--- src/rtl/uart_pkg.sv ---
// uart_pkg: shared receiver state encoding, bit-period helper and frame constants
package uart_pkg;
  typedef enum logic [2:0] {IDLE, START, DATA, STOP, BREAK} state_t;
  localparam int DATA_BITS = 8;
  function automatic int c_bit(input int freq_hz, input int baud);
    return (freq_hz + baud / 2) / baud;
  endfunction
endpackage

--- src/rtl/uart_byte_fifo.sv ---
// uart_byte_fifo: synchronous first-word-fall-through FIFO with registered head and overflow pulse
module uart_byte_fifo #(
  parameter int WIDTH = 8,
  parameter int DEPTH = 16
) (
  input  logic             clk,
  input  logic             rst,
  input  logic             push,
  input  logic [WIDTH-1:0] wdata,
  input  logic             pop,
  output logic [WIDTH-1:0] rdata,
  output logic             empty,
  output logic             overflow
);
  localparam int AW = $clog2(DEPTH);
  logic [WIDTH-1:0] mem [DEPTH];
  logic [AW-1:0] wptr, rptr;
  logic [AW:0] count;
  logic full, do_push, do_pop;
  assign empty = count == '0;
  assign full = count == (AW+1)'(DEPTH);
  assign do_pop = pop & ~empty;
  assign do_push = push & (~full | do_pop);
  // storage array, written at the tail; flushed logically through the pointers
  always_ff @(posedge clk)
    if (do_push) mem[wptr] <= wdata;
  // pointers, occupancy, registered head and overflow pulse
  always_ff @(posedge clk)
    if (rst) begin
      wptr <= '0;
      rptr <= '0;
      count <= '0;
      rdata <= '0;
      overflow <= 1'b0;
    end else begin
      wptr <= wptr + AW'(do_push);
      rptr <= rptr + AW'(do_pop);
      count <= count + (AW+1)'(do_push) - (AW+1)'(do_pop);
      overflow <= push & full & ~do_pop;
      if (do_pop) rdata <= count == (AW+1)'(1) ? wdata : mem[rptr + 1'b1];
      else if (empty && push) rdata <= wdata;
    end
endmodule

--- src/rtl/uart_rx_fifo.sv ---
// uart_rx_fifo: 8N1 UART receiver feeding a byte FIFO; UART_RX_MAJORITY_VOTE_EN enables 3-sample voting
module uart_rx_fifo
  import uart_pkg::*;
#(
  parameter int G_CLK_FREQ_HZ = 100_000_000,
  parameter int G_BAUD = 115200,
  parameter int G_FIFO_DEPTH = 16,
  parameter int G_SYNC_STAGES = 2
) (
  input  logic       i_clk,
  input  logic       i_rst,
  input  logic       i_uart_rx,
  output logic [7:0] o_data,
  output logic       o_valid,
  input  logic       i_ready,
  output logic       o_framing_error,
  output logic       o_overflow,
  output logic       o_busy
);
  localparam int C_BIT = c_bit(G_CLK_FREQ_HZ, G_BAUD);
  localparam int CW = $clog2(C_BIT + 1);
  localparam logic [CW-1:0] HALF = CW'(C_BIT / 2 - 1);
  logic [G_SYNC_STAGES-1:0] sync;
  logic rx_s, done, bit_val, push, empty;
  state_t state;
  logic [CW-1:0] cnt;
  logic [2:0] idx;
  logic [DATA_BITS-1:0] shreg;
  assign rx_s = sync[G_SYNC_STAGES-1];
  // metastability chain on the asynchronous line, idles high
  always_ff @(posedge i_clk)
    sync <= i_rst ? '1 : {sync[G_SYNC_STAGES-2:0], i_uart_rx};
`ifdef UART_RX_MAJORITY_VOTE_EN
  localparam logic [CW-1:0] RELOAD = CW'(C_BIT - 2);
  logic late;
  logic [1:0] votes;
  assign done = late;
  assign bit_val = (votes[1] & votes[0]) | (rx_s & (votes[1] | votes[0]));
  // collect samples at counter 1 and 0, then decide one cycle after counter 0
  always_ff @(posedge i_clk)
    if (i_rst) begin
      late <= 1'b0;
      votes <= '1;
    end else begin
      late <= (state inside {START, DATA, STOP}) && cnt == '0 && !late;
      votes <= {cnt == CW'(1) ? rx_s : votes[1], cnt == '0 ? rx_s : votes[0]};
    end
`else
  localparam logic [CW-1:0] RELOAD = CW'(C_BIT - 1);
  assign done = cnt == '0;
  assign bit_val = rx_s;
`endif
  assign push = state == STOP && done && bit_val;
  assign o_busy = state != IDLE;
  // receiver FSM: start qualification, LSB-first deserialization, stop check
  always_ff @(posedge i_clk)
    if (i_rst) begin
      state <= IDLE;
      cnt <= '0;
      idx <= '0;
      shreg <= '0;
      o_framing_error <= 1'b0;
    end else begin
      o_framing_error <= 1'b0;
      if (cnt != '0) cnt <= cnt - 1'b1;
      case (state)
        IDLE: if (!rx_s) begin
          state <= START;
          cnt <= HALF;
        end
        START: if (done) begin
          state <= bit_val ? IDLE : DATA;
          cnt <= RELOAD;
          idx <= '0;
        end
        DATA: if (done) begin
          shreg <= {bit_val, shreg[DATA_BITS-1:1]};
          cnt <= RELOAD;
          idx <= idx + 1'b1;
          if (idx == 3'(DATA_BITS - 1)) state <= STOP;
        end
        STOP: if (done) begin
          state <= bit_val ? IDLE : BREAK;
          o_framing_error <= !bit_val;
        end
        BREAK: if (rx_s) state <= IDLE;
        default: state <= IDLE;
      endcase
    end
  uart_byte_fifo #(.WIDTH(DATA_BITS), .DEPTH(G_FIFO_DEPTH)) u_fifo (
    .clk(i_clk),
    .rst(i_rst),
    .push(push),
    .wdata(shreg),
    .pop(i_ready),
    .rdata(o_data),
    .empty(empty),
    .overflow(o_overflow)
  );
  assign o_valid = ~empty;
endmodule

--- config.mk ---
export PLATFORM = asap7
export DESIGN_NAME = uart_rx_fifo
export DESIGN_NICKNAME = d
export VERILOG_FILES = /design/src/rtl/uart_pkg.sv /design/src/rtl/uart_byte_fifo.sv /design/src/rtl/uart_rx_fifo.sv
export SDC_FILE = /design/constraint.sdc
export NUM_CORES = 1
export LEC_CHECK = 0
export ABC_AREA = 1
export BUFFER_PORTS_ARGS = -buffer_cell BUFx4_ASAP7_75t_R
export CORE_ASPECT_RATIO = 0.8
export CORE_MARGIN = 0.5
export CORE_UTILIZATION = 63
export CORNER = BC
export CTS_CLUSTER_DIAMETER = 25
export CTS_CLUSTER_SIZE = 30
export DETAILED_ROUTE_END_ITERATION = 10
export HOLD_SLACK_MARGIN = 2.0
export PLACE_DENSITY = 0.93
export SYNTH_ARGS = -nofsm -noshare
export SYNTH_HDL_FRONTEND = slang
export SYNTH_SLANG_ARGS = --single-unit
export TNS_END_PERCENT = 50
--- constraint.sdc ---
# times in ps, capacitances in fF
create_clock -name i_clk -period 320 [get_ports i_clk]
set_input_delay 64 -clock i_clk [delete_from_list [all_inputs] [get_ports i_clk]]
set_output_delay 64 -clock i_clk [all_outputs]
set_load 1 [all_outputs]
--- asap7_excerpts/config.mk ---
# Excerpt of asap7/config.mk
# A value set with ?= is a default, which the design's own settings replace.
export DONT_USE_CELLS          = *x1p*_ASAP7* *xp*_ASAP7*
export DONT_USE_CELLS          += SDF* ICG*
export MIN_ROUTING_LAYER       ?= M2
export MIN_CLK_ROUTING_LAYER   ?= M4
export MAX_ROUTING_LAYER       ?= M7
--- asap7_excerpts/tech.lef ---
# Excerpt of asap7/lef/asap7_tech_1x_201209.lef
LAYER M1
  TYPE ROUTING ;
  DIRECTION VERTICAL ;
  PITCH 0.036 ;
  WIDTH 0.018 ;
END M1
LAYER M2
  TYPE ROUTING ;
  DIRECTION HORIZONTAL ;
  WIDTH 0.018 ;
  PITCH 0.045 0.036 ;
END M2
LAYER M3
  TYPE ROUTING ;
  DIRECTION VERTICAL ;
  PITCH 0.036 ;
  WIDTH 0.018 ;
END M3
LAYER M4
  TYPE ROUTING ;
  DIRECTION HORIZONTAL ;
  PITCH 0.048 ;
  WIDTH 0.024 ;
END M4
LAYER M5
  TYPE ROUTING ;
  DIRECTION VERTICAL ;
  PITCH 0.048 ;
  WIDTH 0.024 ;
END M5
LAYER M6
  TYPE ROUTING ;
  DIRECTION HORIZONTAL ;
  PITCH 0.064 ;
  WIDTH 0.032 ;
END M6
LAYER M7
  TYPE ROUTING ;
  DIRECTION VERTICAL ;
  PITCH 0.064 ;
  WIDTH 0.032 ;
  TYPE ROUTING ;
  DIRECTION VERTICAL ;
END M7
# Excerpt of asap7/lef/asap7sc7p5t_28_R_1x_220121a.lef
SITE asap7sc7p5t
  CLASS CORE ;
  SIZE 0.054 BY 0.270 ;
END asap7sc7p5t
--- asap7_excerpts/setRC.tcl ---
# Excerpt of asap7/setRC.tcl
# kohm/um and fF/um, for estimates until the routed wires are extracted.
set_layer_rc -layer M2 -resistance 4.62311E-02 -capacitance 1.84542E-01
set_layer_rc -layer M3 -resistance 3.63251E-02 -capacitance 1.53955E-01
set_layer_rc -layer M4 -resistance 2.03083E-02 -capacitance 1.89434E-01
set_layer_rc -layer M5 -resistance 1.93005E-02 -capacitance 1.71593E-01
set_layer_rc -layer M6 -resistance 1.18619E-02 -capacitance 1.76146E-01
set_layer_rc -layer M7 -resistance 1.25311E-02 -capacitance 1.47030E-01
set_wire_rc -signal -resistance 3.23151E-02 -capacitance 1.73323E-01
set_wire_rc -clock -resistance 5.13971E-02 -capacitance 1.44549E-01
--- asap7_excerpts/cells.lib ---
/* Parts of the Liberty data used for synthesis and timing (excerpt, values as in the source).
   Cells: for some kinds of gate, the type with the most total area after synthesis of the first
   run. It also covers part of the worst setup path after synthesis of the first run. Delay tables
   are given for some arcs of that path. Where several tables fit an arc's edges, the slowest sets
   its delay; tables that set no delay on this path are left out. The other tables are samples, cut
   to their first index points. All files have the units and conditions of the first. Other cells,
   attributes and tables are omitted. */
/* asap7/lib/NLDM/asap7sc7p5t_AO_RVT_FF_nldm_211120.lib.gz */
library (asap7sc7p5t_AO_RVT_FF_nldm_211120) {
  delay_model : table_lookup;
  capacitive_load_unit (1,ff);
  leakage_power_unit : "1pW";
  time_unit : "1ps";
  voltage_unit : "1V";
  input_threshold_pct_fall : 50;
  input_threshold_pct_rise : 50;
  nom_temperature : 0;
  nom_voltage : 0.77;
  output_threshold_pct_fall : 50;
  output_threshold_pct_rise : 50;
  slew_lower_threshold_pct_fall : 10;
  slew_lower_threshold_pct_rise : 10;
  slew_upper_threshold_pct_fall : 90;
  slew_upper_threshold_pct_rise : 90;
  operating_conditions (PVT_0P77V_0C) {
    process : 1;
    temperature : 0;
    voltage : 0.77;
  }
  lu_table_template (delay_template_7x7_x1) {
    variable_1 : input_net_transition;
    variable_2 : total_output_net_capacitance;
  }
  cell (AO32x1_ASAP7_75t_R) {
    area : 0.11664;
    pin (Y) {
      direction : output;
      function : "(A1 * A2 * A3) + (B1 * B2)";
      timing () {
        related_pin : "A3";
        timing_sense : positive_unate;
        timing_type : combinational;
        when : "(A1 * A2 * B1 * !B2)";
        cell_fall (delay_template_7x7_x1) {
          index_1 ("5, 10, 20, 40, 80, 160, 320");
          index_2 ("0.72, 1.44, 2.88, 5.76, 11.52, 23.04, 46.08");
          values ( \
            "21.8081, 24.2785, 28.3827, 35.6179, 49.2174, 75.9491, 129.232", \
            "22.9858, 25.4616, 29.5861, 36.8245, 50.4345, 77.1681, 130.447", \
            "25.3954, 27.8719, 31.988, 39.2396, 52.8307, 79.5636, 132.841", \
            "29.5732, 32.0633, 36.2529, 43.5279, 57.1283, 83.8606, 137.139", \
            "36.1742, 38.8419, 43.1367, 50.5212, 64.1755, 90.9716, 144.233", \
            "46.1732, 49.0263, 53.5433, 61.1223, 74.923, 101.74, 155.126", \
            "62.4697, 65.6194, 70.5997, 78.5786, 92.414, 119.303, 172.698" \
          );
        }
      }
    }
    pin (A1) {
      direction : input;
      capacitance : 0.555933;
    }
    pin (A2) {
      direction : input;
      capacitance : 0.469737;
    }
    pin (A3) {
      direction : input;
      capacitance : 0.517448;
    }
    pin (B1) {
      direction : input;
      capacitance : 0.485909;
    }
    pin (B2) {
      direction : input;
      capacitance : 0.443089;
    }
  }
}
/* asap7/lib/NLDM/asap7sc7p5t_OA_RVT_FF_nldm_211120.lib.gz */
library (asap7sc7p5t_OA_RVT_FF_nldm_211120) {
  power_lut_template (power_template_7x7_x1) {
    variable_1 : input_transition_time;
    variable_2 : total_output_net_capacitance;
  }
  cell (OAI21x1_ASAP7_75t_R) {
    area : 0.11664;
    leakage_power () {
      value : 91.5746;
    }
    pin (Y) {
      direction : output;
      function : "(!A1 * !A2) + (!B)";
      internal_power () {
        related_pin : "B";
        when : "(!A1 * A2)";
        rise_power (power_template_7x7_x1) {
          index_1 ("5, 10");
          index_2 ("0.72, 1.44");
          values ( \
            "0.448331, 0.457", \
            "0.437945, 0.443176" \
          );
        }
      }
    }
    pin (A1) {
      direction : input;
      capacitance : 1.23921;
    }
    pin (A2) {
      direction : input;
      capacitance : 1.07892;
    }
    pin (B) {
      direction : input;
      capacitance : 1.37889;
    }
  }
}
/* asap7/lib/NLDM/asap7sc7p5t_SIMPLE_RVT_FF_nldm_211120.lib.gz */
library (asap7sc7p5t_SIMPLE_RVT_FF_nldm_250407) {
  lu_table_template (delay_template_7x7) {
    variable_1 : input_net_transition;
    variable_2 : total_output_net_capacitance;
  }
  cell (AND2x2_ASAP7_75t_R) {
    area : 0.08748;
    pin (Y) {
      direction : output;
      function : "(A * B)";
      timing () {
        related_pin : "A";
        timing_sense : positive_unate;
        timing_type : combinational;
        cell_rise (delay_template_7x7) {
          index_1 ("5, 10, 20, 40, 80, 160, 320");
          index_2 ("1.44, 2.88, 5.76, 11.52, 23.04, 46.08, 92.16");
          values ( \
            "14.6598, 17.17, 21.5001, 29.4075, 44.7369, 75.1888, 135.979", \
            "15.6383, 18.1461, 22.4705, 30.3905, 45.7243, 76.1816, 136.974", \
            "17.3846, 19.9057, 24.2429, 32.1739, 47.51, 77.9639, 138.773", \
            "19.8962, 22.4671, 26.8813, 34.9042, 50.2666, 80.7151, 141.524", \
            "23.2849, 25.939, 30.4172, 38.4643, 53.8928, 84.4278, 145.21", \
            "27.1954, 30.0272, 34.6335, 42.7842, 58.2199, 88.7112, 149.591", \
            "30.6448, 33.8535, 38.8418, 47.1981, 62.8445, 93.355, 154.276" \
          );
        }
      }
    }
    pin (A) {
      direction : input;
      capacitance : 0.565527;
    }
    pin (B) {
      direction : input;
      capacitance : 0.577011;
    }
  }
  cell (NAND2x1_ASAP7_75t_R) {
    area : 0.08748;
    cell_leakage_power : 73.0228;
    leakage_power () {
      value : 73.0228;
    }
    pin (Y) {
      direction : output;
      function : "(!A) + (!B)";
      timing () {
        related_pin : "B";
        timing_sense : negative_unate;
        timing_type : combinational;
        cell_rise (delay_template_7x7) {
          index_1 ("5, 10, 20, 40, 80, 160, 320");
          index_2 ("0.72, 1.44, 2.88, 5.76, 11.52, 23.04, 46.08");
          values ( \
            "6.22961, 8.31209, 12.2772, 19.9626, 35.14, 65.3641, 125.764", \
            "7.80387, 9.91639, 13.8902, 21.6295, 36.8554, 67.1283, 127.512", \
            "10.0462, 12.84, 17.2648, 25.0184, 40.2995, 70.6058, 131.058", \
            "13.3297, 16.99, 22.7989, 31.8865, 47.2529, 77.6117, 138.115", \
            "18.2496, 23.0692, 30.6842, 42.7136, 61.0688, 91.7357, 152.261", \
            "25.8527, 32.0535, 42.1948, 58.0262, 82.2779, 119.461, 180.477", \
            "38.1517, 46.3585, 59.5284, 80.5217, 112.785, 161.697, 236.168" \
          );
        }
      }
    }
    pin (A) {
      direction : input;
      capacitance : 1.07898;
    }
    pin (B) {
      direction : input;
      capacitance : 1.08055;
    }
  }
}
/* asap7/lib/NLDM/asap7sc7p5t_SEQ_RVT_FF_nldm_220123.lib */
library (asap7sc7p5t_SEQ_RVT_FF_nldm_220123) {
  power_lut_template (passive_power_template_7x1) {
    variable_1 : input_transition_time;
  }
  cell (DFFHQNx1_ASAP7_75t_R) {
    area : 0.2916;
    leakage_power () {
      value : 150.698;
    }
    pin (QN) {
      direction : output;
      function : "IQN";
    }
    pin (CLK) {
      direction : input;
      capacitance : 0.52201;
      internal_power () {
        when : "(!D * !QN)";
        fall_power (passive_power_template_7x1) {
          index_1 ("5, 10");
          values ( \
            "0.729938, 0.724046" \
          );
        }
      }
    }
    pin (D) {
      direction : input;
      capacitance : 0.62135;
    }
    ff (IQN,IQNN) {
      clocked_on : "CLK";
      next_state : "!D";
    }
  }
}
# [Word-level counts from Yosys, hierarchy flattened]
# Memory sizes are Yosys's and may differ from the RTL's.
# Cells that the tools add are included.
# W data, S select, Z words.
[word_totals] register_bits=49 ram_bits=128 inputBits=4 out_inout_bits=12 elab_cells=79 mem_count=1
[op_classes] add_sub_neg=7 eq_ne=13 n_mux=21 bitwise_logic=10 n_reduce_logical=16
[mem_list] name="u_fifo.mem" depth=16 width=8 read_ports=1 rd_clocked_by_memory_dff=0 wr=1 line_no="uart_byte_fifo.sv:16" text="logic [WIDTH-1:0] mem [DEPTH];"
[op_table] cell="$mux W10" count=3
[op_table] cell="$mux W3" count=9
[op_table] cell="$mux W8" count=3
[op_table] cell="$pmux W10 S2" count=1
[op_table] cell="$pmux W3 S5" count=1
[op_table] cell="$ne A2 B2 Y1 const B" count=6
[op_table] cell="$logic_not A10 Y1" count=1
[op_table] cell="$reduce_bool A10 Y1" count=1
[op_table] cell="$sub A10 B1 Y10 const B" count=1
[op_table] cell="$add A4 B1 Y4" count=2
[op_table] cell="$eq A3 B2 Y1 const B" count=2
[op_table] cell="$eq A3 B3 Y1 const B" count=2
[op_table] cell="$pmux W3 S2" count=1
[op_table] cell="$reduce_and A6 Y1" count=1
[op_table] cell="$add A5 B1 Y5" count=1
[op_table] cell="$eq A5 B1 Y1 const B" count=1
[op_table] cell="$eq A5 B5 Y1 const B" count=1
[op_table] cell="$logic_not A5 Y1" count=1
[op_table] cell="$not A1 Y1" count=5
[op_table] cell="$sub A5 B1 Y5" count=1
[op_table] cell="$add A4 B1 Y4 const B" count=1
[op_table] cell="$and A1 B1 Y1" count=4
[op_table] cell="$reduce_bool A2 Y1" count=2
[op_table] cell="$add A3 B1 Y3 const B" count=1
[op_table] cell="other kinds (12)" count=15

# [Longest topological paths before layout]
# Gate-level depths: netlist of the first run.
[logic_depth] ltp_word=7 depth_mapped=12

# [Modules after synthesis]
# From an unflattened synthesis of the first run, not the netlist that was laid out.
[hier_totals] hier_cells=980 area_unflattened_um2=127.998
[modules_own_cells] module="uart_byte_fifo" instances=1 cells_per_inst=808 area_per_inst_um2=106.172 seq_area_each_um2=43.740
[modules_own_cells] module="uart_rx_fifo" instances=1 cells_per_inst=172 area_per_inst_um2=21.826 seq_area_each_um2=7.873

# [Worst setup path before layout of the first run]
# No wires, ideal clock.
[synth_path] path_kind="register to register" startpoint="register u_fifo.count[1]" endpoint="register u_fifo.count[4]" setup_ps=11.7 arrival_ps=252.8 required_time_ps=308.3 setup_slack_ps=55.5 path_stages_with_launch=11 n_path_buf=0 synth_period_minus_slack_ps=264.5 cell_sequence="DFFHQNx1 > AND3x2 > AOI21x1 > NAND2x1 > AND2x2 > NOR2x1 > FAx1 > NOR2x1 > AO32x1 > XOR2x2 > NOR2x1"
[synth_between] elab_chain_cells=7
[synth_rtl] element="from (decl)" line_no="uart_byte_fifo.sv:18" text="logic [AW:0] count;"
[synth_rtl] element="from (signal assigned)" line_no="uart_byte_fifo.sv:38" text="count <= count + (AW+1)'(do_push) - (AW+1)'(do_pop);"
[synth_rtl] element="$logic_not A5 Y1" line_no="uart_byte_fifo.sv:20" text="assign empty = count == '0;"
[synth_rtl] element="$not A1 Y1" line_no="uart_byte_fifo.sv:22" text="assign do_pop = pop & ~empty;"
[synth_rtl] element="$and A1 B1 Y1" line_no="uart_byte_fifo.sv:22"
[synth_rtl] element="$or A1 B1 Y1" line_no="uart_byte_fifo.sv:23" text="assign do_push = push & (~full | do_pop);"
[synth_rtl] element="$and A1 B1 Y1" line_no="uart_byte_fifo.sv:23"
[synth_rtl] element="$add A5 B1 Y5" line_no="uart_byte_fifo.sv:38"
[synth_rtl] element="$sub A5 B1 Y5 *" line_no="uart_byte_fifo.sv:38"
# Mark *: on every way between the ends. The rest lies on a longest branch, timed or not.
# A chain may end at the register's enable or synchronous reset.

# [Final worst setup path of the first run]
[layout_path] startpoint="register cnt[0]" endpoint="memory u_fifo.mem[9][7]"
[layout_between] elab_chain_cells=6
[layout_rtl] element="from (decl)" line_no="uart_rx_fifo.sv:26" text="logic [CW-1:0] cnt;"
[layout_rtl] element="from (signal assigned)" line_no="uart_rx_fifo.sv:65" text="if (cnt != '0) cnt <= cnt - 1'b1;"
[layout_rtl] element="$logic_not A10 Y1" line_no="uart_rx_fifo.sv:50" text="assign done = cnt == '0;"
[layout_rtl] element="$logic_and A1 B1 Y1 (2 in series)" line_no="uart_rx_fifo.sv:53" text="assign push = state == STOP && done && bit_val;"
[layout_rtl] element="$and A1 B1 Y1" line_no="uart_byte_fifo.sv:23"
[layout_rtl] element="$mux W1" line_no="uart_byte_fifo.sv:26" text="if (do_push) mem[wptr] <= wdata;"
[layout_rtl] element="$mux W1 (not written as such)" line_no="uart_byte_fifo.sv:26"
[layout_rtl] element="to (decl)" line_no="uart_byte_fifo.sv:16"
# No other way between the ends.

# [Use of the excerpt's cells after synthesis of the first run]
[synth_cell_usage] lib_cell="DFFHQNx1" count=177 area_um2=51.613
[synth_cell_usage] lib_cell="OAI21x1" count=182 area_um2=21.228
[synth_cell_usage] lib_cell="NAND2x1" count=168 area_um2=14.697
[synth_cell_usage] lib_cell="AND2x2" count=14 area_um2=1.225
[synth_cell_usage] lib_cell="AO32x1" count=3 area_um2=0.350
[synth_cell_usage] lib_cell="other types (30)" count=572 area_um2=54.296
[synth_cell_usage] lib_cell="total" count=1116 area_um2=143.409

# [Worst setup path after synthesis of the first run, arc by arc]
# No wires, ideal clock.
[synth_path_start] path_kind="register to register" launch_clock_arrival_ps=0.0
[synth_path_arcs] lib_cell="DFFHQNx1" pins="CLK -> QN" edges="rise -> rise" input_transition_ps=0.0 fanout=5 output_load_fF=5.35 arc_delay_ps=48.8
[synth_path_arcs] lib_cell="AND3x2" pins="A -> Y" edges="rise -> rise" input_transition_ps=39.7 fanout=4 output_load_fF=3.60 arc_delay_ps=32.4
[synth_path_arcs] lib_cell="AOI21x1" pins="A2 -> Y" edges="rise -> fall" input_transition_ps=17.4 fanout=5 output_load_fF=5.10 arc_delay_ps=17.4
[synth_path_arcs] lib_cell="NAND2x1" pins="B -> Y" edges="fall -> rise" input_transition_ps=31.5 fanout=4 output_load_fF=4.50 arc_delay_ps=25.2
[synth_path_arcs] lib_cell="AND2x2" pins="A -> Y" edges="rise -> rise" input_transition_ps=35.0 fanout=4 output_load_fF=3.88 arc_delay_ps=23.3
[synth_path_arcs] lib_cell="NOR2x1" pins="B -> Y" edges="rise -> fall" input_transition_ps=16.0 fanout=1 output_load_fF=1.65 arc_delay_ps=11.1
[synth_path_arcs] lib_cell="FAx1" pins="CI -> CON" edges="fall -> rise" input_transition_ps=19.1 fanout=3 output_load_fF=2.67 arc_delay_ps=28.1
[synth_path_arcs] lib_cell="NOR2x1" pins="B -> Y" edges="rise -> fall" input_transition_ps=48.3 fanout=1 output_load_fF=0.51 arc_delay_ps=10.7
[synth_path_arcs] lib_cell="AO32x1" pins="A3 -> Y" edges="fall -> fall" input_transition_ps=13.7 fanout=1 output_load_fF=1.00 arc_delay_ps=24.8
[synth_path_arcs] lib_cell="XOR2x2" pins="A -> Y" edges="fall -> rise" input_transition_ps=10.4 fanout=1 output_load_fF=1.10 arc_delay_ps=24.5
[synth_path_arcs] lib_cell="NOR2x1" pins="B -> Y" edges="rise -> fall" input_transition_ps=8.4 fanout=1 output_load_fF=0.62 arc_delay_ps=6.4
[synth_path_end] arrival_ps=252.8 required_time_ps=308.3 setup_slack_ps=55.5

==> out/metrics.yaml, run 1 <==
status: "complete, no violations"
layoutNonFillerInstCount: 1229
timing.rr.end: "u_fifo.mem[9][7]$_DFFE_PP_"
grt_pass1_vias: 8819
post-route-min-period_ps: 301
numCtsBuffers: 17
drc_errors: 0
first_iter_violations: 223
finalSetupTns_ps: 0
period_share_pct: 94.1
h-tree-depth: 4
cap_violations: 0
crit_start: "cnt[0]$_SDFF_PP0_"
clockBufferDepth: 2
grt_max_degree: 27
rrSetupSlack_ps: 19
path_clk_slew_ps: 15
finClkSkew_ps: 5.48
synth.top_cells.by_area: "DFFHQNx1 36%, OAI21x1 15%, NAND2x1 10%"
drt-total-wl_microns: 2970
dieWidth_microns: 17.9
arrival_ps: 354
via_per_inst: 7.86
diodes: 0
cts_tree: "done"
r2r_cells: 11
path_class: "reg2reg"
ant_nets: 0
core_area_sq_um: 222
fillers: 959
synthDistinctLibCells: 35
yosysTopAreaCell: "DFFHQNx1"
io_pins: 16
ys_seq_area_share_pct: 36.0
root_buffer: "BUFx4"
track_usage_pct: 14.4
synth_ff_type: "DFFHQNx1"
crit_path_top_delay_cell: "NAND2x1"
postCtsSetupBuffers: 0
power.total_mw: 2.74
r2r-start: "cnt[0]$_SDFF_PP0_"
required_ps: 372
rows: 49
ctsHoldBuffers: 0
p_per_area_nw_per_um2: 18100
cts-resized-gates: 0
max_stage_delay_ps: 51
ys_ff_latch: 177
clk_latency_ps: 65
placement.io_buffers: 15
synth_common_cells: "182 x OAI21x1, 177 x DFFHQNx1, 168 x NAND2x1"
crit_chain: "NAND2x2 > NOR2x2 > NAND2x2 > NOR2x2 > NAND2x2 > NOR2x1 > NAND2x2 > NOR2x2 > NAND2x1 > NAND2x1 > NAND2x1"
syn_area_per_cell_sq_um: 0.129
grt_overflow: 0
critPathLaunchType: "register"
cp-end-kind: "register"
fp.dieH_microns: 14.5
synth_top_area_share_pct: 36.0
hp-class: "in2reg"
fin_util_pct: 68.3
cp_top_family: "simple AND/OR/NAND/NOR gates"
peakVddDrop_mv: 5.48
initial_core_util_pct: 64.5
grt_pass1_wl_microns: 4630
drt_first_pass_iters: 4
dp_cells: 1198
wl_per_cell_microns: 2.41
syn_to_final_growth_pct: 5.81
slew_headroom_pct: 53.1
vias: 9654
synthCells: 1116
worstSetupPathDepth: 11
finalHoldViolations: 0
routabilityCongestion: 0.605
finalMaxSlewViolations: 0
finalSetupViolations: 0
worstMarginPinSlew_ps: 150
fmax_mhz: 3320
worst-path-buf-inv: 0
clock_sinks: 177
path_max_fanout: 15
dieArea_sq_um: 259
rsz0062_at_grt: "false"
crit_end: "u_fifo.mem[9][7]$_DFFE_PP_"
synth_most_common_cell: "OAI21x1"
p_leak_nw: 96.8
syn_area_sq_um: 143
nets: 1124
async_flop_share_pct: 0
synth_nets: 1121
crit_top_cell: "NAND2x2"
yosysWarnings: 1
drive_gt1_share_pct: 15.4
post-dp-hpwl_microns: 2060
-- metrics by stage --
| step | hold WS (ps) | setup slack (ps) | cell area, sq um |
|---|---|---|---|
| 4_1_cts | 17.5 | 24.9 | 152 |
| 5_1_grt | 15.7 | 11.3 | 152 |
| 2_1_floorplan | 30.4 | 55.5 | 143 |
| 3_3_place_gp | 31.0 | 33.2 | 145 |
| 3_5_place_dp | 31.5 | 27.6 | 145 |
| 6_report | 17.9 | 18.8 | 152 |
-- worst reg2reg max path, stage delays in order (launching register included) --
cell	delay, ps
DFFHQNx1	46
NAND2x2	20
NOR2x2	18
NAND2x2	18
NOR2x2	22
NAND2x2	16
NOR2x1	14
NAND2x2	18
NOR2x2	36
NAND2x1	55
NAND2x1	16
NAND2x1	12
-- final cells by class --
cell class                 instances  area [sq um]  area share [%]
clock inverter                    11          2.16            1.42
tap                               98          2.86            1.88
clock buffer                      20          4.32            2.84
multi-input combinational        699          78.1            51.5
sequential                       177          51.6            34.0
inverter                         176          7.90            5.21
timing repair buffer              48          4.77            3.14
-- cell families after synthesis --
| kind of cell | share of synthesized area (%) |
|---|---|
| buffers and inverters | 9.54 |
| adder cells (fa/ha/maj) | 0.142 |
| flip-flops | 36.0 |
| AND/OR/NAND/NOR | 25.8 |
| AO/OA/AOI/OAI | 28.0 |
| XOR/XNOR | 0.559 |
-- layout by cell type, fill, tap and decap left out, types with 3 or more instances in the layout --
cell	count
BUFx3	27
AOI21x1	30
INVx6	4
OAI21x1	182
AOI22x1	12
NAND2x2	16
OA21x2	24
OA211x2	10
AO21x1	49
BUFx4	16
INVx2	10
AO22x1	31
BUFx6f	6
NOR2x2	7
AND3x1	10
OA22x2	3
AO32x1	3
NAND2x1	168
AOI211x1	3
INVx1	164
XOR2x2	4
NOR2x1	50
NAND3x1	71
BUFx10	16
DFFHQNx1	177
AND2x2	14
-- state kept, by name, indices dropped and copies added (netlist names) --
signal and count:
u_fifo.wptr 4, u_fifo.rptr 4, sync 2, u_fifo.count 5, idx 3, shreg 8, u_fifo.rdata 8, cnt 10
state 3, u_fifo.overflow 1, u_fifo.mem 128, o_framing_error 1
-- power breakdown --
| part | total [mW] | internal [mW] | switching [mW] |
|---|---|---|---|
| clock network | 0.786 | 0.415 | 0.371 |
| logic | 0.975 | 0.374 | 0.600 |
| registers | 0.980 | 0.928 | 0.0516 |
| total | 2.74 | 1.72 | 1.02 |
-- worst min-delay path by stage --
| stage | start | end | cells after the start |
|---|---|---|---|
| global route | i_uart_rx | sync[0]$_SDFF_PP1_ | 2 |
| floorplan | sync[0]$_SDFF_PP1_ | sync[1]$_SDFF_PP1_ | 1 |
| global placement | sync[0]$_SDFF_PP1_ | sync[1]$_SDFF_PP1_ | 1 |
| detailed placement | sync[0]$_SDFF_PP1_ | sync[1]$_SDFF_PP1_ | 1 |
| CTS | i_uart_rx | sync[0]$_SDFF_PP1_ | 2 |
| finish | i_uart_rx | sync[0]$_SDFF_PP1_ | 2 |
-- per-layer routing --
metal  routed length (microns)  global-route usage, %  vias up  part of all wire (%)
M7                           0                      0        -                     0
M6                           5                      0        0                  0.17
M5                          63                   2.93        2                   2.1
M4                         476                   4.11       60                    16
M3                        1400                   27.6      778                    47
M2                        1020                   35.5     5186                    34
M1                           -                      -     3628                     -
Power figures use the tool's default switching activity.
==> run 2: changes to the inputs <==
CORE_ASPECT_RATIO = not set   (was 0.8)
CORE_UTILIZATION = 66   (was 63)
PLACE_DENSITY = 0.85   (was 0.93)
clock period = 350 ps   (was 320 ps; I/O delays follow)
==> run 2 against run 1 <==
Against the previous run:
- via count is 2.5% lower
- critical endpoint is now u_fifo.mem[3][1]$_DFFE_PP_
- sequential power fell by 8.7%
- highest routed layer is now M5
- first-iteration DRC count rose by 6.3%
- wire length down 2.3%
- largest power group unchanged
- maximum frequency fell by 1.9%
- die area is 4.3% lower
- clock-buffer cell count rose by 2
- total power decreased by 9.5%
- combinational power down 11%
==> out/metrics.yaml, run 2 (same netlist as run 1, synthesis figures left out) <==
drive_gt1_share_pct: 15.2
path_clk_slew_ps: 16
peakVddDrop_mv: 5.69
mostFrequentLayoutCells: "182 x OAI21x1, 177 x DFFHQNx1, 168 x NAND2x1"
postCtsSetupBuffers: 0
via_per_inst: 7.61
drt_first_pass_iters: 4
largest_reg_flops: 128
r2r-start: "cnt[0]$_SDFF_PP0_"
wl_per_cell_microns: 2.34
multiInputGateArea_sq_um: 78.1
vias: 9413
arrival_ps: 361
period_share_pct: 87.7
fp.dieH_microns: 15.7
syn_to_final_growth_pct: 5.63
seq_area_sq_um: 51.6
slew_headroom_pct: 53.2
required_ps: 404
finClkSkew_ps: 6.01
dp_cells: 1205
grt_pass1_wl_microns: 4450
finalHoldViolations: 0
fmax_mhz: 3260
rows: 54
core_area_sq_um: 214
grt_max_degree: 27
finalMaxSlewViolations: 0
path_class: "reg2reg"
layoutNonFillerInstCount: 1237
ctsHoldBuffers: 0
top_register: "u_fifo.mem"
rsz0062_at_grt: "false"
io_pins: 16
clockBufferDepth: 2
first_iter_violations: 237
grt_overflow: 0
cap_violations: 0
cp-end-kind: "register"
cts_tree: "done"
p_per_area_nw_per_um2: 16400
drt-total-wl_microns: 2900
cts-resized-gates: 0
initial_core_util_pct: 67.0
diodes: 0
root_buffer: "BUFx4"
hp-class: "in2reg"
nets: 1121
reg_top3: "u_fifo.mem (128), cnt (10)"
track_usage_pct: 14.6
p_leak_nw: 95.8
worstMarginPinSlew_ps: 150
status: "complete, no violations"
post-route-min-period_ps: 307
path_max_fanout: 17
clk_latency_ps: 66
crit_start: "cnt[0]$_SDFF_PP0_"
clock_sinks: 177
layout_commonest_cell: "OAI21x1"
dieWidth_microns: 15.7
grt_pass1_vias: 8458
finalSetupTns_ps: 0
h-tree-depth: 4
drc_errors: 0
finalSetupViolations: 0
placement.io_buffers: 15
post-dp-hpwl_microns: 2060
routabilityCongestion: 0.604
critPathLaunchType: "register"
hp-start: "i_uart_rx"
dieArea_sq_um: 248
ant_nets: 0
fillers: 1044
numCtsBuffers: 17
## run 2: stage by stage
step	utilization, %	setup slack (ps)	hold slack, ps	power [mW]	cell area (sq um)
after floorplan	-	85.5	30.4	1.67	143
after global placement	67.7	55.1	30.9	1.78	145
after detailed placement	67.7	50.4	31.1	1.79	145
after CTS	70.7	52.0	23.2	2.48	151
after global routing	70.7	37.8	19.3	2.54	151
final	70.7	42.9	22.2	2.48	151
## run 2: worst paths after layout
check,end,cells past startpoint,slack [ps]
min,sync[0]$_SDFF_PP1_,2,22
max,u_fifo.mem[3][1]$_DFFE_PP_,11,43
min reg2reg,sync[1]$_SDFF_PP1_,1,31
max reg2reg,u_fifo.mem[3][1]$_DFFE_PP_,11,43
## run 2: cell type report
cell class,count,area share (%)
timing repair buffer,45,2.82
clock inverter,10,1.22
sequential,177,34.1
inverter,176,5.22
multi-input combinational,699,51.6
tap,108,2.08
clock buffer,22,3.02
## run 2: report_power, final
part	switching [mW]	internal, mW
combinational	0.534	0.338
sequential	0.0463	0.849
clock	0.321	0.391
## run 2: layer usage
layer	share of wire, %	vias up	global-route usage (%)	wire length (microns)
M1	-	3623	-	-
M2	33	5172	33.1	958
M3	54	572	32.0	1570
M4	11	46	2.54	316
M5	2.0	0	3.00	58
M6	0	0	0	0
M7	0	-	0	0
## run 2: critical path, cell delays in order (launching register included)
cell and delay [ps]:
DFFHQNx1 46, NAND2x2 19, NOR2x2 17, NAND2x2 17, NOR2x2 21, NAND2x2 14
NOR2x1 13, NAND2x2 18, NOR2x2 37, BUFx3 41, AO21x1 27, NAND2x1 8
==> run 3: changes to the inputs <==
ABC_AREA = not set   (was 1)
==> run 3 against run 2 <==
Against the previous run:
- sequential power shrank 1%
- worst setup slack gained 6.5 ps
- total power shrank 8.5%
- clock power grew 2%
- maximum frequency grew 2.2%
- worst hold slack gained 4.3 ps
- via count shrank 7.4%
- register-to-register slack gained 6 ps
- largest cell class unchanged
- largest power group unchanged
- highest routed layer unchanged
==> out/metrics.yaml, run 3 <==
status: "complete, no violations"
stdcell_area_sq_um: 132
first_iter_violations: 224
clock_sinks: 177
grtUsagem2_pct: 35.2
preCtsSetupSlack_ps: 51.5
via_per_inst: 8.37
fin_util_pct: 69.5
h-tree-depth: 4
grt_overflow: 0
finalMaxSlewViolations: 0
drt-total-wl_microns: 2590
layout_commonest_cell: "DFFHQNx1"
net-switching-power_uw: 656
ys_seq_area_share_pct: 41.0
dieWidth_microns: 14.8
cap_violations: 0
finalSetupViolations: 0
synth_ff_type: "DFFHQNx1"
yosysTopAreaCell: "DFFHQNx1"
synthCells: 948
grt_pass1_wl_microns: 4020
rsz0062_at_grt: "false"
crit_chain: "AND4x1 > AND4x1 > AND5x1 > NAND2x1 > NAND2x1 > OA21x2"
grt_pass1_vias: 7700
wl_m3_microns: 1320
synth.top_cells.by_area: "DFFHQNx1 41%, AOI21x1 7.6%, OA21x2 6.2%"
multiInputGateArea_sq_um: 65.5
routabilityCongestion: 0.603
yosysWarnings: 1
arrival_ps: 355
post-route-min-period_ps: 301
crit_path_top_delay_cell: "AND5x1"
io_pins: 16
syn_area_per_cell_sq_um: 0.133
largest_reg_flops: 128
p_leak_nw: 94.3
peakVddDrop_mv: 5.34
finalSetupTns_ps: 0
wl_per_cell_microns: 2.49
cp-end-kind: "register"
numCtsBuffers: 17
track_usage_pct: 15.0
path_class: "reg2reg"
fillers: 906
cts_tree: "done"
clock_power_share_pct: 32.1
grt_max_degree: 44
dieArea_sq_um: 220
vias: 8718
synthDistinctLibCells: 42
synth_common_cells: "177 x DFFHQNx1, 88 x NAND2x1, 82 x AOI21x1"
rows: 51
clk_latency_ps: 64
mostFrequentLayoutCells: "177 x DFFHQNx1, 88 x NAND2x1, 82 x AOI21x1"
critPathLaunchType: "register"
postCtsSetupBuffers: 0
finClkSkew_ps: 4.00
nets: 934
synth_nets: 953
drc_errors: 0
synth_top_area_share_pct: 41.0
clockBufferDepth: 2
dpl_cell_area_sq_um: 126
m4_usage_pct: 3.24
period_share_pct: 85.9
layoutNonFillerInstCount: 1042
path_clk_slew_ps: 13
path_max_fanout: 11
top_register: "u_fifo.mem"
syn_area_sq_um: 126
cts-resized-gates: 0
placement.io_buffers: 15
ant_nets: 0
initial_core_util_pct: 66.5
core_area_sq_um: 190
synth_most_common_cell: "DFFHQNx1"
drive_gt1_share_pct: 34.0
async_flop_share_pct: 0
root_buffer: "BUFx4"
internal_power_mw: 1.61
fmax_mhz: 3330
diodes: 0
p_per_area_nw_per_um2: 17200
required_ps: 405
ys_ff_latch: 177
post-dp-hpwl_microns: 1780
sequentialPowerShare_pct: 39.0
worst-path-buf-inv: 0
seq_area_sq_um: 51.6
comb_power_share_pct: 28.9
max_stage_delay_ps: 63
dp_cells: 1012
fp.dieH_microns: 14.8
slew_headroom_pct: 58.5
worstMarginPinSlew_ps: 133
layout_setup_ws_ps: 49.4
wl_m2_microns: 922
grt.busiest_layer: "M2"
hp-class: "in2reg"
drt_first_pass_iters: 4
cp_top_family: "simple AND/OR/NAND/NOR gates"
ctsHoldBuffers: 0
reg_top3: "u_fifo.mem (128), cnt (10)"
swShare_pct: 28.9
finalHoldViolations: 0
grtUsagem3_pct: 30.7
syn_to_final_growth_pct: 4.50
wl_m4_microns: 294
==> run 3: logic make-up (layout without fill, tap and decap cells) <==
kind of cell	after synthesis	count (layout)	share of synthesized area (%)
compound gates	301	301	26.8
xor+xnor	13	13	1.65
fa+ha+maj	1	1	0.162
buf+inv	133	125	7.08
flops	177	177	41.0
simple gates	323	323	23.4
==> run 3: power groups by stage <==
stage                     logic, mW  clock network [mW]  registers [mW]
after floorplan               0.604                   0           0.881
after global placement        0.642                   0           0.909
after detailed placement      0.646                   0           0.910
after CTS                     0.648               0.729           0.884
after global routing          0.674               0.752           0.886
final                         0.655               0.729           0.884
==> run 3: path summary, 6_finish.rpt <==
| kind | from | endpoint | slack (ps) | cells past startpoint |
|---|---|---|---|---|
| min reg2reg | sync[0]$_SDFF_PP1_ | sync[1]$_SDFF_PP1_ | 31 | 1 |
| min | i_uart_rx | sync[0]$_SDFF_PP1_ | 26 | 2 |
| max | cnt[0]$_SDFF_PP0_ | u_fifo.mem[10][5]$_DFFE_PP_ | 49 | 6 |
| max reg2reg | cnt[0]$_SDFF_PP0_ | u_fifo.mem[10][5]$_DFFE_PP_ | 49 | 6 |
==> run 3: final cells by class <==
| cell class | instances | share of cell area (%) |
|---|---|---|
| tap | 102 | 2.26 |
| timing repair buffer | 34 | 2.42 |
| clock buffer | 25 | 4.07 |
| inverter | 61 | 2.03 |
| sequential | 177 | 39.2 |
| multi-input combinational | 638 | 49.7 |
| clock inverter | 5 | 0.299 |
==> run 3: stage by stage <==
stage,power [mW],hold WS [ps]
floorplan,1.49,30.4
global placement,1.55,31.2
detailed placement,1.56,31.5
CTS,2.26,24.6
global route,2.31,22.7
finish,2.27,26.5
==> run 3: layer usage <==
metal | vias up | share of wire (%)
M6 | 0 | 0
M4 | 69 | 11
M2 | 4769 | 36
M3 | 627 | 51
M5 | 0 | 2.3
M1 | 3253 | -
M7 | - | 0
